<file path="src/rtl/sobel_frame_controller.sv">
//-----------------------------------------------------------------------------
// sobel_frame_controller
//
// Per-frame sequencer for the grayscale/Sobel edge pipeline. Sits between the
// CCD capture/decimation stage and the image-processing datapath / VGA mux.
//   - Tracks the X/Y position of each decimated pixel and flags the border
//     region where the 3x3 window is not yet filled.
//   - Latches host mode/threshold requests into pending registers and only
//     promotes them to the active registers at start-of-frame, so a frame
//     never mixes settings.
//   - Emits start/end-of-frame and end-of-line pulses and a sticky overrun
//     error.
//
// Optional feature macro: FRAME_CNT_EN
//   defined   : oFRAME_CNT counts completed frames (wraps at 16'hFFFF)
//   undefined : oFRAME_CNT is tied to zero and the counter is removed
//
// Ports:
//   iCLK         in   1   pipeline clock
//   iRST         in   1   asynchronous active-low reset
//   iFVAL        in   1   frame valid from the capture stage
//   iDVAL        in   1   decimated pixel valid
//   iMODE_REQ    in   2   requested mode: 0 raw, 1 gray, 2 Sobel-X, 3 Sobel-Y
//   iTHRESH_REQ  in   12  requested edge threshold
//   iCFG_STB     in   1   one-cycle strobe capturing the two requests above
//   oMODE        out  2   mode active for the current frame
//   oTHRESH      out  12  threshold active for the current frame
//   oX / oY      out  11  column / row of the pixel presented this cycle
//   oBORDER      out  1   pixel lies in the masked top/left border
//   oSOF         out  1   one-cycle pulse at frame start
//   oEOL         out  1   one-cycle pulse the cycle after a line's last pixel
//   oEOF         out  1   one-cycle pulse at frame end
//   oCFG_PEND    out  1   a captured request is waiting for the next frame
//   oERR         out  1   sticky overrun flag (cleared only by reset)
//   oFRAME_CNT   out  16  completed-frame counter
//-----------------------------------------------------------------------------
module sobel_frame_controller #(
   parameter int H_ACTIVE = 320,  // valid pixels per line after decimation
   parameter int V_ACTIVE = 240,  // valid lines per frame after decimation
   parameter int BORDER   = 2     // masked rows/cols (3x3 window fill latency)
) (
   input  logic        iCLK,
   input  logic        iRST,
   input  logic        iFVAL,
   input  logic        iDVAL,
   input  logic [1:0]  iMODE_REQ,
   input  logic [11:0] iTHRESH_REQ,
   input  logic        iCFG_STB,
   output logic [1:0]  oMODE,
   output logic [11:0] oTHRESH,
   output logic [10:0] oX,
   output logic [10:0] oY,
   output logic        oBORDER,
   output logic        oSOF,
   output logic        oEOL,
   output logic        oEOF,
   output logic        oCFG_PEND,
   output logic        oERR,
   output logic [15:0] oFRAME_CNT
);

   typedef enum logic [1:0] {
      S_IDLE,
      S_ACTIVE,
      S_DRAIN
   } state_t;

   localparam logic [10:0] X_LAST   = 11'(H_ACTIVE - 1);
   localparam logic [10:0] Y_LAST   = 11'(V_ACTIVE - 1);
   localparam logic [10:0] BORDER_W = 11'(BORDER);

   state_t      state, state_nxt;
   logic        fval_q;
   logic        fval_rise, fval_fall;
   logic        sof_hold;
   logic        start_frame, end_frame, pixel, hold_set;
   logic        line_done;
   logic [10:0] x_q, y_q;
   logic        y_full;       // last legal line completed; more pixels overrun
   logic [1:0]  mode_pend;
   logic [11:0] thresh_pend;

   assign fval_rise = iFVAL & ~fval_q;
   assign fval_fall = ~iFVAL & fval_q;

   //--------------------------------------------------------------------------
   // FSM state register
   //--------------------------------------------------------------------------
   // NOTE: sequential state uses non-blocking assignments so every register
   // samples pre-edge values, independent of always-block ordering.
   always_ff @(posedge iCLK or negedge iRST) begin
      if (!iRST) state <= S_IDLE;
      else       state <= state_nxt;
   end

   //--------------------------------------------------------------------------
   // FSM next-state and control decode
   //--------------------------------------------------------------------------
   // NOTE: every signal written here gets a default first, so no path can
   // leave one unassigned and infer a latch.
   always_comb begin
      state_nxt   = state;
      start_frame = 1'b0;
      end_frame   = 1'b0;
      pixel       = 1'b0;
      hold_set    = 1'b0;
      unique case (state)
         S_IDLE: begin
            if (fval_rise || sof_hold) begin
               start_frame = 1'b1;
               state_nxt   = S_ACTIVE;
            end
         end
         S_ACTIVE: begin
            pixel = iDVAL;
            if (fval_fall) begin
               end_frame = 1'b1;
               state_nxt = S_DRAIN;
            end
         end
         S_DRAIN: begin
            // A rise here is remembered and consumed by IDLE next cycle.
            hold_set  = fval_rise;
            state_nxt = S_IDLE;
         end
         default: state_nxt = S_IDLE;
      endcase
   end

   assign line_done = pixel && (x_q == X_LAST);

   //--------------------------------------------------------------------------
   // Frame-valid edge detection and held start request
   //--------------------------------------------------------------------------
   // fval_q resets high: if reset releases in the middle of a frame, the
   // still-high iFVAL must not look like a rise; the next real rise starts
   // the next frame.
   always_ff @(posedge iCLK or negedge iRST) begin
      if (!iRST) begin
         fval_q   <= 1'b1;
         sof_hold <= 1'b0;
      end else begin
         fval_q <= iFVAL;
         if (start_frame)   sof_hold <= 1'b0;
         else if (hold_set) sof_hold <= 1'b1;
      end
   end

   //--------------------------------------------------------------------------
   // Pixel position and overrun detection
   //--------------------------------------------------------------------------
   // X wraps exactly at H_ACTIVE. Y saturates on the last legal line; a pixel
   // arriving after that line has completed is the overrun that sets oERR.
   always_ff @(posedge iCLK or negedge iRST) begin
      if (!iRST) begin
         x_q    <= '0;
         y_q    <= '0;
         y_full <= 1'b0;
         oERR   <= 1'b0;
      end else if (start_frame) begin
         x_q    <= '0;
         y_q    <= '0;
         y_full <= 1'b0;
      end else if (pixel) begin
         if (y_full) oERR <= 1'b1;
         if (line_done) begin
            x_q <= '0;
            if (y_q == Y_LAST) y_full <= 1'b1;
            else               y_q    <= y_q + 11'd1;
         end else begin
            x_q <= x_q + 11'd1;
         end
      end
   end

   assign oX      = x_q;
   assign oY      = y_q;
   assign oBORDER = (x_q < BORDER_W) || (y_q < BORDER_W);

   //--------------------------------------------------------------------------
   // Frame / line pulses
   //--------------------------------------------------------------------------
   always_ff @(posedge iCLK or negedge iRST) begin
      if (!iRST) begin
         oSOF <= 1'b0;
         oEOF <= 1'b0;
         oEOL <= 1'b0;
      end else begin
         oSOF <= start_frame;
         oEOF <= end_frame;
         oEOL <= line_done;
      end
   end

   //--------------------------------------------------------------------------
   // Configuration: pending capture and start-of-frame promotion
   //--------------------------------------------------------------------------
   // A strobe coinciding with the start of frame goes straight to the active
   // registers; it also refreshes the pending copy so a later frame without a
   // new strobe keeps the same settings.
   always_ff @(posedge iCLK or negedge iRST) begin
      if (!iRST) begin
         mode_pend   <= '0;
         thresh_pend <= '0;
         oMODE       <= '0;
         oTHRESH     <= '0;
         oCFG_PEND   <= 1'b0;
      end else begin
         if (iCFG_STB) begin
            mode_pend   <= iMODE_REQ;
            thresh_pend <= iTHRESH_REQ;
         end
         if (start_frame) begin
            oMODE     <= iCFG_STB ? iMODE_REQ   : mode_pend;
            oTHRESH   <= iCFG_STB ? iTHRESH_REQ : thresh_pend;
            oCFG_PEND <= 1'b0;
         end else if (iCFG_STB) begin
            oCFG_PEND <= 1'b1;
         end
      end
   end

   //--------------------------------------------------------------------------
   // Completed-frame counter
   //--------------------------------------------------------------------------
`ifdef FRAME_CNT_EN
   logic [15:0] frame_cnt;

   always_ff @(posedge iCLK or negedge iRST) begin
      if (!iRST)                frame_cnt <= '0;
      else if (state == S_DRAIN) frame_cnt <= frame_cnt + 16'd1;
   end

   assign oFRAME_CNT = frame_cnt;
`else
   assign oFRAME_CNT = '0;
`endif

endmodule

</file>
<file path="config.mk">
export PLATFORM = ihp-sg13g2
export DESIGN_NAME = sobel_frame_controller
export DESIGN_NICKNAME = d
export VERILOG_FILES = /design/src/rtl/sobel_frame_controller.sv
export SDC_FILE = /design/constraint.sdc
export NUM_CORES = 1
export LEC_CHECK = 0
export BUFFER_PORTS_ARGS = -buffer_cell sg13g2_buf_2
export CORE_ASPECT_RATIO = 1.75
export CORE_UTILIZATION = 45
export CTS_BUF_LIST = sg13g2_buf_16
export DETAILED_ROUTE_END_ITERATION = 8
export PLACE_DENSITY_LB_ADDON = 0.1
export SYNTH_ARGS = -nofsm -noshare
export SYNTH_HDL_FRONTEND = slang
export SYNTH_SLANG_ARGS = --single-unit
</file>
<file path="constraint.sdc">
create_clock -name iCLK -period 2.25 [get_ports iCLK]
set_input_delay 0.225 -clock iCLK [delete_from_list [all_inputs] [get_ports iCLK]]
set_output_delay 0.225 -clock iCLK [all_outputs]
set_load 0.005 [all_outputs]
</file>
# [After elaboration in Yosys (flattened, before gate mapping)]
# Index checks and enable logic that the tools add are counted.
[op_classes] reduce_logical=13 n_eq_ne=7 bitwise_logic=5 order_cmp=2 addsub=2 muxes=26
[op_table] op="$mux W11" n=7
[op_table] op="$add A11 B1 Y11 const B" n=2
[op_table] op="$lt A11 B2 Y1 const B" n=2
[op_table] op="$mux W1" n=14
[op_table] op="$mux W12" n=1
[op_table] op="$eq A11 B8 Y1 const B" n=1
[op_table] op="$eq A11 B9 Y1 const B" n=1
[op_table] op="$reduce_bool A2 Y1" n=5
[op_table] op="$reduce_and A3 Y1" n=3
[op_table] op="$mux W2" n=3
[op_table] op="$ne A2 B2 Y1 const B" n=3
[op_table] op="$pmux W2 S2" n=1
[op_table] op="$not A1 Y1" n=3
[op_table] op="$and A1 B1 Y1" n=2
[op_table] op="$eq A2 B1 Y1 const B" n=1
[op_table] op="$eq A2 B2 Y1 const B" n=1
[op_table] op="$logic_not A2 Y1" n=1
[op_table] op="$logic_or A1 B1 Y1" n=2
[op_table] op="$reduce_and A2 Y1" n=1
[op_table] op="$logic_and A1 B1 Y1" n=1
[word_totals] in_bits=19 wordCells=70 ff_bits=60 output_inout_bits=58

# [Longest topological paths before layout]
# Gate-level depths: netlist (run 1).
[logic_depth] depth_word=7 ltp_mapped=7 mapped_depth_nobuf=4

# [Worst setup path after synthesis (run 1)]
# No wires, ideal clock.
[synth_timing] path_type="register to register" from="register x_q[0], in the netlist oX[0]" to="register y_q[10], in the netlist oY[10]" stages_incl_launch_ff=7 t_arrival_ps=1067 path_slack_ps=1062 setup_ps=122 required_time_ps=2128 period_less_slack_ps=1188 path_buffers=2 cell_sequence="dfrbpq_1 nand3_1 or4_1 buf_4 buf_16 nor3_2 mux2_1"
[synth_between] elab_chain_len=4
[synth_lines] element="from (decl)" line_no="78" rtl="logic [10:0] x_q, y_q;"
[synth_lines] element="from (signal assigned)" line_no="171" rtl="x_q <= x_q + 11'd1;"
[synth_lines] element="$eq A11 B9 Y1" line_no="130" rtl="assign line_done = pixel && (x_q == X_LAST);"
[synth_lines] element="$logic_and A1 B1 Y1" line_no="130"
[synth_lines] element="$reduce_bool A2 Y1 (no line)"
[synth_lines] element="$reduce_and A3 Y1 (no line)"
[synth_lines] element="to (signal assigned)" line_no="169" rtl="else y_q <= y_q + 11'd1;"
[synth_lines] element="to (decl)" line_no="78"
# No other way between the ends.
# A chain may end at the register's enable or synchronous reset.

# [Worst setup path in the final report (run 1)]
[layout_timing] from="register x_q[1], in the netlist oX[1]" to="register y_q[8], in the netlist oY[8]"
# The elaborated chain is that of the path after synthesis.

==> results of run 1 <==
==> path summary, 6_finish.rpt <==
kind,start,to,slack [ns],cells past startpoint
min reg2reg,oERR,oERR,0.29,2
max,oX[1],oY[8],0.71,5
max reg2reg,oX[1],oY[8],0.71,5
max in group asynchronous,iRST,oSOF,1.40,4
min,iFVAL,fval_q,0.17,2
min in group asynchronous,iRST,oY[5],0.26,1
==> state kept, by name (all words and copies together), names as in the netlist <==
name	count
oEOF	1
state	2
oTHRESH	12
oY	11
oEOL	1
oMODE	2
fval_q	1
oCFG_PEND	1
mode_pend	2
sof_hold	1
thresh_pend	12
oSOF	1
oERR	1
y_full	1
oX	11
==> synth_stat cells (6+ instances only) <==
library cell | number | area, um^2
a21oi_1 | 7 | 63.50
nand3_1 | 8 | 72.58
nand4_1 | 6 | 65.32
nor2_1 | 28 | 203.2
dfrbpq_1 | 60 | 2939
buf_1 | 23 | 166.9
mux2_1 | 39 | 707.6
nor2b_1 | 11 | 99.79
nor4_1 | 8 | 87.09
o21ai_1 | 6 | 54.43
inv_1 | 11 | 59.88
nand2_1 | 7 | 50.80
==> cell families after synthesis <==
group,synth area share (%)
buffers and inverters,5.968
AOI/OAI and AO/OA,2.877
xor gates and xnor gates,1.705
and+or+nand+nor,17.90
DFF,57.55
other,0.1421
muxes,13.85
==> layout make-up <==
type,count,area (um^2),area share [%]
sequential,60,2939,45.56
multi-input combinational,154,1856,28.77
tie,16,116.1,1.800
inverter,11,59.88,0.9280
timing repair buffer,79,687.7,10.66
clock inverter,4,21.77,0.3375
clock buffer,17,771.1,11.95
==> per-stage QoR <==
stage	area (um^2)	cells	worst slack (ns)	total power [mW]	hold WS (ns)
finish	6452	341	0.7133	3.745	0.1723
CTS	6452	341	0.7114	3.783	0.1538
global route	6452	341	0.6051	3.878	0.1564
detailed placement	5659	320	0.7185	2.296	0.2889
floorplan	5216	268	1.062	2.067	0.2670
global placement	5659	320	0.7492	2.289	0.2832
==> where the power goes <==
group | total [mW] | internal [mW] | switching, mW
Clock | 1.47 | 1.09 | 0.378
Sequential | 1.80 | 1.72 | 0.0782
Combinational | 0.474 | 0.259 | 0.215
==> layer usage <==
metal	up-vias	part of all wire, %	GRT usage [%]	routed length, um
Metal5	-	0	0	0
Metal4	0	0.56	0	52
Metal3	17	38	8.672	3538
Metal2	897	62	19.58	5776
Metal1	1075	-	-	-
==> placed cells by master, fill, tap and decap left out, drive strengths merged <==
master	count
buf	96
dfrbpq	60
mux2	39
nor2	28
tielo	16
inv	15
nor2b	11
nor4	10
nand3	8
nor3	8
a21oi	7
nand2	7
nand4	6
o21ai	6
or4	4
or3	4
xnor2	3
xor2	3
nand3b	2
and3	2
and2	2
nand2b	2
a221oi	2
==> impl_results.md, run 1 <==
- GPL Wtd Cong: 0.4933
- Initial core utilization: 46.82%
- Total GRT Usage: 6.679%
- CP Capture Type: flip-flop
- Register area share after synthesis: 57.55%
- Worst-path maximum fanout: 8
- DR vias: 1989
- Final wirelength: 9.367 mm
- HPWL after DPL: 7.282 mm
- Post-layout util: 59.15%
- Synthesized cell area: 0.005108 mm^2
- Synth Instances: 253
- Req. time, crit path: 2.34 ns
- Layout cell share with drive strength beyond 1: 25.22%
- Max cap viols: 0
- # diodes: 0
- Buffers plus inverters on the worst setup path: 1
- GRT overflow: 0
- Largest stage delay, worst path: 0.38 ns
- Max-slew violations: 0
- Synth warn: 1
- Die width: 115.5 um
- CP cell instances: nand3_1, or4_1, buf_1, nor4_1, mux2_1
- Routed len/inst: 27.47 um
- Largest net degree at the start of global routing: 17
- Root Buffer: buf_16
- Row count: 36
- Post-CTS Resized: 0
- Num ports: 77
- Distinct cell type count after synthesis: 29
- Setup TNS: 0 ns
- CTS clk-pin slew, worst paths: 0.02 ns
- Die ar.: 0.02033 mm^2
- Die Y: 175.9 um
- Outcome: finished with violations
- Initial antenna violation count: 0
- Final Cycle Share: 68.30%
- First-pass GRT wire length: 14.57 mm
- DRC viols: 0
- Mean Syn Cell Area: 20.19 um^2
- Post-CTS Hold Buffers: 0
- Final hold violations: 0
- CP top delay family: simple AND/OR/NAND/NOR gates
- CTS Sinks: 60
- Vias in the first global route: 2093
- Worst Tran Pin Value: 0.3570 ns
- Final setup skew: 0.005157 ns
- RSZ-0062 raised after global routing: no
- Power per cell area: 580.5 mW/mm^2
- Setup CP Type: reg -> reg
- Worst setup SP type: flip-flop
- Port buffer count: 60
- Tapcell count: 0
- Nets: 358
- Inserted Clock Buffers: 17
- Worst Path Arrival: 1.63 ns
- Maximum vdd drop: 5.411 mV
- Core ar.: 0.01091 mm^2
- Drt first pass iters: 4
- Antenna Violating Nets Remaining: 0
- FILL cells: 562
- Starting DRT DRC Count: 107
- Setup violators final: 0
- Post-CTS setup buffer count: 0
- CTS tree: built
- Synth Flop Type: dfrbpq_1
- Failing checks: fanout limit
- Vias/cell: 5.833
- H-tree lvl count: 4
- Max-slew headroom: 85.76%
- Max-fanout violation count: 1
- Clk buf depth: 2
- Critical Path Slowest Stage Cell: or4_1
- Synth Register Bits: 60
- Max Fclk: 650.7 MHz
- Leak pwr: 326.3 nW
- Synthesis-to-layout area growth: 26.32%
- Post-layout min period: 1.537 ns
- Worst skew pair latency: 0.21 ns
- Hold WC Path Type: in -> reg
No activity file was read; power rests on OpenSTA's default activity.
==> run 2: changes to the inputs <==
Settings changed: ABC_AREA set to 1.
Clock period 2.25 ns to 1.5 ns, I/O delays scaled along.
==> run 2 against run 1 <==
The run still ends with fanout limit unresolved. Worst hold slack worse by 0.083 ns. Critical path depth increased by 3. Combinational power up 75%. Area after synthesis shrank 6.0%. Sequential power up 56%. Die area down 4.5%. Setup slack got worse by 0.50 ns. Wire length decreased by 5.7%.
==> impl_results.md, run 2 <==
- Starting DRT DRC Count: 129
- Top cell type's share of synthesized area: 61.22%
- Mean Syn Cell Area: 18.90 um^2
- Synth warn: 1
- Max-slew violations: 0
- RSZ-0062 raised after global routing: no
- Clk buf depth: 2
- CTS Sinks: 60
- DR WL Metal3: 3.675 mm
- Dpl ws: 0.2562 ns
- Most frequently used cell type in the post-synthesis netlist: dfrbpq_1
- Synth Flop Type: dfrbpq_1
- H-tree lvl count: 4
- Hold WC Path Type: in -> reg
- Nets: 364
- Worst-path maximum fanout: 7
- Initial core utilization: 46.67%
- Die Y: 171.6 um
- Inserted Clock Buffers: 17
- First-pass GRT wire length: 14.03 mm
- CP top delay family: simple AND/OR/NAND/NOR gates
- HPWL after DPL: 6.840 mm
- Maximum vdd drop: 12.75 mV
- Largest stage delay, worst path: 0.20 ns
- Die ar.: 0.01941 mm^2
- Largest regs: oTHRESH: 12 flops, thresh_pend: 12 flops
- Row count: 35
- Worst path most repeated cell: nand2_2
- Synthesized cell area: 0.004801 mm^2
- Cell taking the most area after synthesis: dfrbpq_1
- Worst setup SP type: flip-flop
- Max-fanout violation count: 1
- Drt first pass iters: 4
- Max-slew headroom: 89.52%
- Synth area leaders: dfrbpq_1 61%, mux2_1 11%, nor2_1 4.7%
- Final setup skew: 0.005254 ns
- CTS tree: built
- Vias/cell: 5.726
- Final Cycle Share: 85.50%
- Final wirelength: 8.836 mm
- Setup violators final: 0
- Metal4 Wirelength: 126 um
- Power per cell area: 938.9 mW/mm^2
- Total power: 5.850 mW
- Tapcell count: 0
- DR vias: 1987
- Worst skew pair latency: 0.21 ns
- FILL cells: 546
- Post-CTS setup buffer count: 0
- Die width: 113.1 um
- Max cap viols: 0
- Synth Instances: 254
- Root Buffer: buf_16
- Worst Path Arrival: 1.37 ns
- Failing checks: fanout limit
- Worst Tran Pin Value: 0.2628 ns
- Final hold violations: 0
- CTS clk-pin slew, worst paths: 0.02 ns
- Total GRT Usage: 6.758%
- Largest net degree at the start of global routing: 17
- Num ports: 77
- Post-CTS Resized: 0
- Synth Register Bits: 60
- Outcome: finished with violations
- CP cell instances: nand2_1, nor2_1, nand3_1, nand2_2, nand2_2, nand2_2, nand2_1, nor2_1
- Wl on Metal2: 5.034 mm
- Initial antenna violation count: 0
- Buffers plus inverters on the worst setup path: 0
- Post-synth top cells: 60 x dfrbpq_1, 31 x nor2_1, 28 x mux2_1, 22 x nand2_1, 21 x buf_1
- Max Fclk: 779.7 MHz
- Commonest non-fill, non-tap cell in the layout: buf_2
- Layout cell share with drive strength beyond 1: 25.36%
- Synthesis-to-layout area growth: 29.78%
- DRC viols: 0
- GPL Wtd Cong: 0.4863
- Setup CP Type: reg -> reg
- CP Capture Type: flip-flop
- # diodes: 0
- GRT overflow: 0
- Antenna Violating Nets Remaining: 0
- Port buffer count: 60
- Post-layout min period: 1.283 ns
- Critical Path Slowest Stage Cell: dfrbpq_1
- Routed len/inst: 25.46 um
- Register area share after synthesis: 61.22%
- Vias in the first global route: 2145
- Setup WS post-layout: 0.2175 ns
- Post-layout util: 60.56%
- Highest-count cells in the layout ignoring fill and taps: 64 x buf_2, 60 x dfrbpq_1, 31 x nor2_1
- Post-CTS Hold Buffers: 0
- Setup TNS: 0 ns
- Core ar.: 0.01029 mm^2
- Leak pwr: 296.7 nW
- Req. time, crit path: 1.58 ns
- Distinct cell type count after synthesis: 24
[run 2: path summary, 6_finish.rpt]
path | start | end | slack (ns) | depth (start not counted)
worst max-delay path | oY[1] | oY[3] | 0.22 | 8
worst min-delay path | iFVAL | fval_q | 0.09 | 2
worst max register to register | oY[1] | oY[3] | 0.22 | 8
worst min register to register | oERR | oERR | 0.28 | 1
max in group asynchronous | iRST | oY[10] | 0.86 | 3
min in group asynchronous | iRST | oSOF | 0.18 | 1
[run 2: cells by family after synthesis]
family / synth area share [%]
and+or+nand+nor: 16.36
DFF: 61.22
other: 0.1512
buffers and inverters: 5.858
AOI/OAI and AO/OA: 5.215
muxes: 10.58
xor gates and xnor gates: 0.6047
[run 2: report_power, final]
part / internal [mW] / switching (mW)
clock: 1.64 / 0.579
sequential: 2.66 / 0.140
combinational: 0.443 / 0.385
total: 4.74 / 1.10
[run 2: stage by stage]
stage          cell area, um^2  cells  hold slack (ns)
6_report                  6231    347          0.08977
2_1_floorplan             4910    269           0.2008
4_1_cts                   6231    347          0.07898
3_3_place_gp              5438    326           0.2732
3_5_place_dp              5438    326           0.2770
5_1_grt                   6231    347          0.08521
[run 2: routing by layer]
| layer | share of wire, % | global-route usage (%) |
|---|---|---|
| Metal3 | 42 | 10.05 |
| Metal5 | 0 | 0 |
| Metal4 | 1.4 | 0 |
| Metal2 | 57 | 17.84 |
[run 2: final cells by class]
class | count | area, um^2 | area share [%]
sequential | 60 | 2939 | 47.18
multi-input combinational | 150 | 1573 | 25.25
clock buffer | 17 | 771.1 | 12.38
timing repair buffer | 79 | 689.5 | 11.07
inverter | 21 | 119.8 | 1.922
tie | 16 | 116.1 | 1.864
clock inverter | 4 | 21.77 | 0.3494
[run 2: worst reg2reg max path: stages, from the launching register on]
cell and delay (ns):
dfrbpq_1 0.20, nand2_1 0.16, nor2_1 0.18, nand3_1 0.19, nand2_2 0.12, nand2_2 0.14
nand2_2 0.06, nand2_1 0.05, nor2_1 0.06
==> run 3: changes to the inputs <==
Settings changed: SETUP_SLACK_MARGIN set to 0.4.
==> run 3 against run 2 <==
The run still ends with fanout limit unresolved. Via count rose by 4.1%. Die area unchanged. Combinational power is 4.9% higher. Sequential power barely moved. First-iteration DRC count is 19% lower. Global-route usage up 0.16 points. Sequential cell count stayed put. Clock-buffer cell count unchanged. Setup slack improved by 0.15 ns. Power rose by 0.95%. Cell count increased by 8.1%. Wire length is 5.7% higher. Largest power group unchanged.
==> impl_results.md, run 3 (synthesized netlist as in run 2, its figures left out) <==
- Final Cycle Share: 75.78%
- Failing checks: fanout limit
- Die Y: 171.6 um
- Max-fanout violation count: 1
- Antenna Violating Nets Remaining: 0
- Setup TNS: 0 ns
- Largest net degree at the start of global routing: 17
- CTS clk-pin slew, worst paths: 0.02 ns
- Dpl cell area: 0.005445 mm^2
- Clk buf depth: 2
- Post-layout min period: 1.137 ns
- Seq pwr share: 47.7%
- Initial core utilization: 46.67%
- Commonest non-fill, non-tap cell in the layout: buf_2
- Worst skew pair latency: 0.21 ns
- GRT Metal3 Usage: 9.633%
- Buffers plus inverters on the worst setup path: 2
- Setup violators final: 0
- Internal power: 4.784 mW
- Core ar.: 0.01029 mm^2
- CP Capture Type: flip-flop
- Starting DRT DRC Count: 105
- Worst Tran Pin Value: 0.2424 ns
- Root Buffer: buf_16
- Number of cells on the critical path: 8
- Row count: 35
- CP top delay family: simple AND/OR/NAND/NOR gates
- Maximum vdd drop: 8.054 mV
- DRC viols: 0
- Metal2 Usage GRT: 19.11%
- Die ar.: 0.01941 mm^2
- Drt first pass iters: 4
- CTS tree: built
- HPWL after DPL: 6.691 mm
- Worst-path maximum fanout: 5
- GRT overflow: 0
- DR vias: 2069
- Outcome: finished with violations
- Die width: 113.1 um
- Synthesis-to-layout area growth: 36.58%
- Critical Path Start: oX[1]
- Hold WS: 0.09955 ns
- Nets: 392
- RR Startpoint: oX[1]
- Design area: 0.006557 mm^2
- Final setup skew: 0.004809 ns
- Leak pwr: 284.5 nW
- Inserted Clock Buffers: 17
- Max cap viols: 0
- Worst setup SP type: flip-flop
- First-pass GRT wire length: 14.30 mm
- Critical Path Slowest Stage Cell: dfrbpq_2
- Vias/cell: 5.517
- Worst path most repeated cell: nor2_2
- Initial antenna violation count: 0
- Max Fclk: 879.8 MHz
- Setup crit end: oY[8]
- Req. time, crit path: 1.58 ns
- Tapcell count: 0
- GPL Wtd Cong: 0.4861
- Setup CP Type: reg -> reg
- H-tree lvl count: 4
- R2R cell count: 8
- Max-slew violations: 0
- Port buffer count: 60
- Highest-count cells in the layout ignoring fill and taps: 69 x buf_2, 48 x dfrbpq_1, 37 x buf_1
- Metal4 GRT Util: 0%
- Vias in the first global route: 2158
- Worst Path Arrival: 1.22 ns
- CTS Sinks: 60
- Clock power share: 37.5%
- Most Used Layer, Global Route: Metal2
- FILL cells: 505
- Comb pwr share: 14.7%
- RSZ-0062 raised after global routing: yes
- Final wirelength: 9.344 mm
- Layout cell share with drive strength beyond 1: 32.80%
- P_sw: 1.121 mW
- Reg2Reg Setup Slack: 0.36 ns
- R2r endpoint: oY[8]
- # diodes: 0
- Total GRT Usage: 6.919%
- Largest regs: oTHRESH: 12 flops, thresh_pend: 12 flops
- Switching Share: 18.98%
- Non-filler instance count after layout: 375
- Routed len/inst: 24.92 um
- Largest stage delay, worst path: 0.20 ns
- Final hold violations: 0
- Max-slew headroom: 90.33%
- Num ports: 77
- Placed instance count: 326
- Hold WC Path Type: in -> reg
- Power per cell area: 900.6 mW/mm^2
- CP cell instances: nand3_1, nor2_2, inv_2, nor2_2, nand2_2, buf_1, o21ai_1, a21oi_2
==> run 3: cell types whose count changed in the layout (fill, tap and decap cells not counted), sizes merged <==
cell / previous run / this run
buf: 96 / 124
==> run 3: layout make-up <==
type                            count  area, um^2  share of cell area [%]
Clock buffer                       17       771.1                   11.76
Clock inverter                      4       21.77                  0.3320
Inverter                           21       121.6                   1.854
Multi-Input combinational cell    150        1657                   25.26
Sequential cell                    60        2961                   45.16
Tie cell                           16       116.1                   1.771
Timing Repair Buffer              107       909.0                   13.86
==> run 3: worst min-delay path by stage <==
stage / cells past startpoint / end / start / slack [ns]
after CTS: 2 / state[1] / iFVAL / 0.09
after global placement: 1 / oERR / oERR / 0.28
after global routing: 2 / state[1] / iFVAL / 0.08
final: 2 / fval_q / iFVAL / 0.1
after detailed placement: 1 / oERR / oERR / 0.28
after floorplan: 1 / fval_q / iFVAL / 0.20
==> run 3: what timing repair did <==
item / 4_1_cts / 5_1_grt
pin swaps: 7 / 19
endpoints found under the setup margin: 17 / 19
hold buffers: 0 / 0
setup buffers: 12 / 16
gates resized for setup: 13 / 20
gates cloned: 0 / 0
==> run 3: power by group through the flow <==
stage	clock, mW	sequential [mW]	combinational, mW
3_3_place_gp	0	2.82	0.844
3_5_place_dp	0	2.83	0.843
2_1_floorplan	0	2.80	0.442
6_report	2.22	2.82	0.870
5_1_grt	2.33	2.86	0.980
4_1_cts	2.25	2.82	0.868
==> run 3: worst reg2reg max path: cells and delay by family, from the launching register on <==
family / cells / stage delay, ns
DFF: 1 / 0.20
AOI/OAI and AO/OA: 2 / 0.19
buffers and inverters: 2 / 0.15
and+or+nand+nor: 4 / 0.48
==> run 3: stage by stage <==
step | worst slack [ns] | utilization, % | total power, mW
finish | 0.3633 | 63.74 | 5.906
detailed placement | 0.2349 | 52.93 | 3.674
global placement | 0.2263 | 52.93 | 3.664
floorplan | 0.4081 | - | 3.246
CTS | 0.4001 | 61.89 | 5.943
global route | 0.2615 | 63.74 | 6.167
==> run 3: layer usage <==
metal	wire, um	vias to the layer above
Metal2	5360	902
Metal5	0	-
Metal3	3575	55
Metal1	-	1112
Metal4	409	0
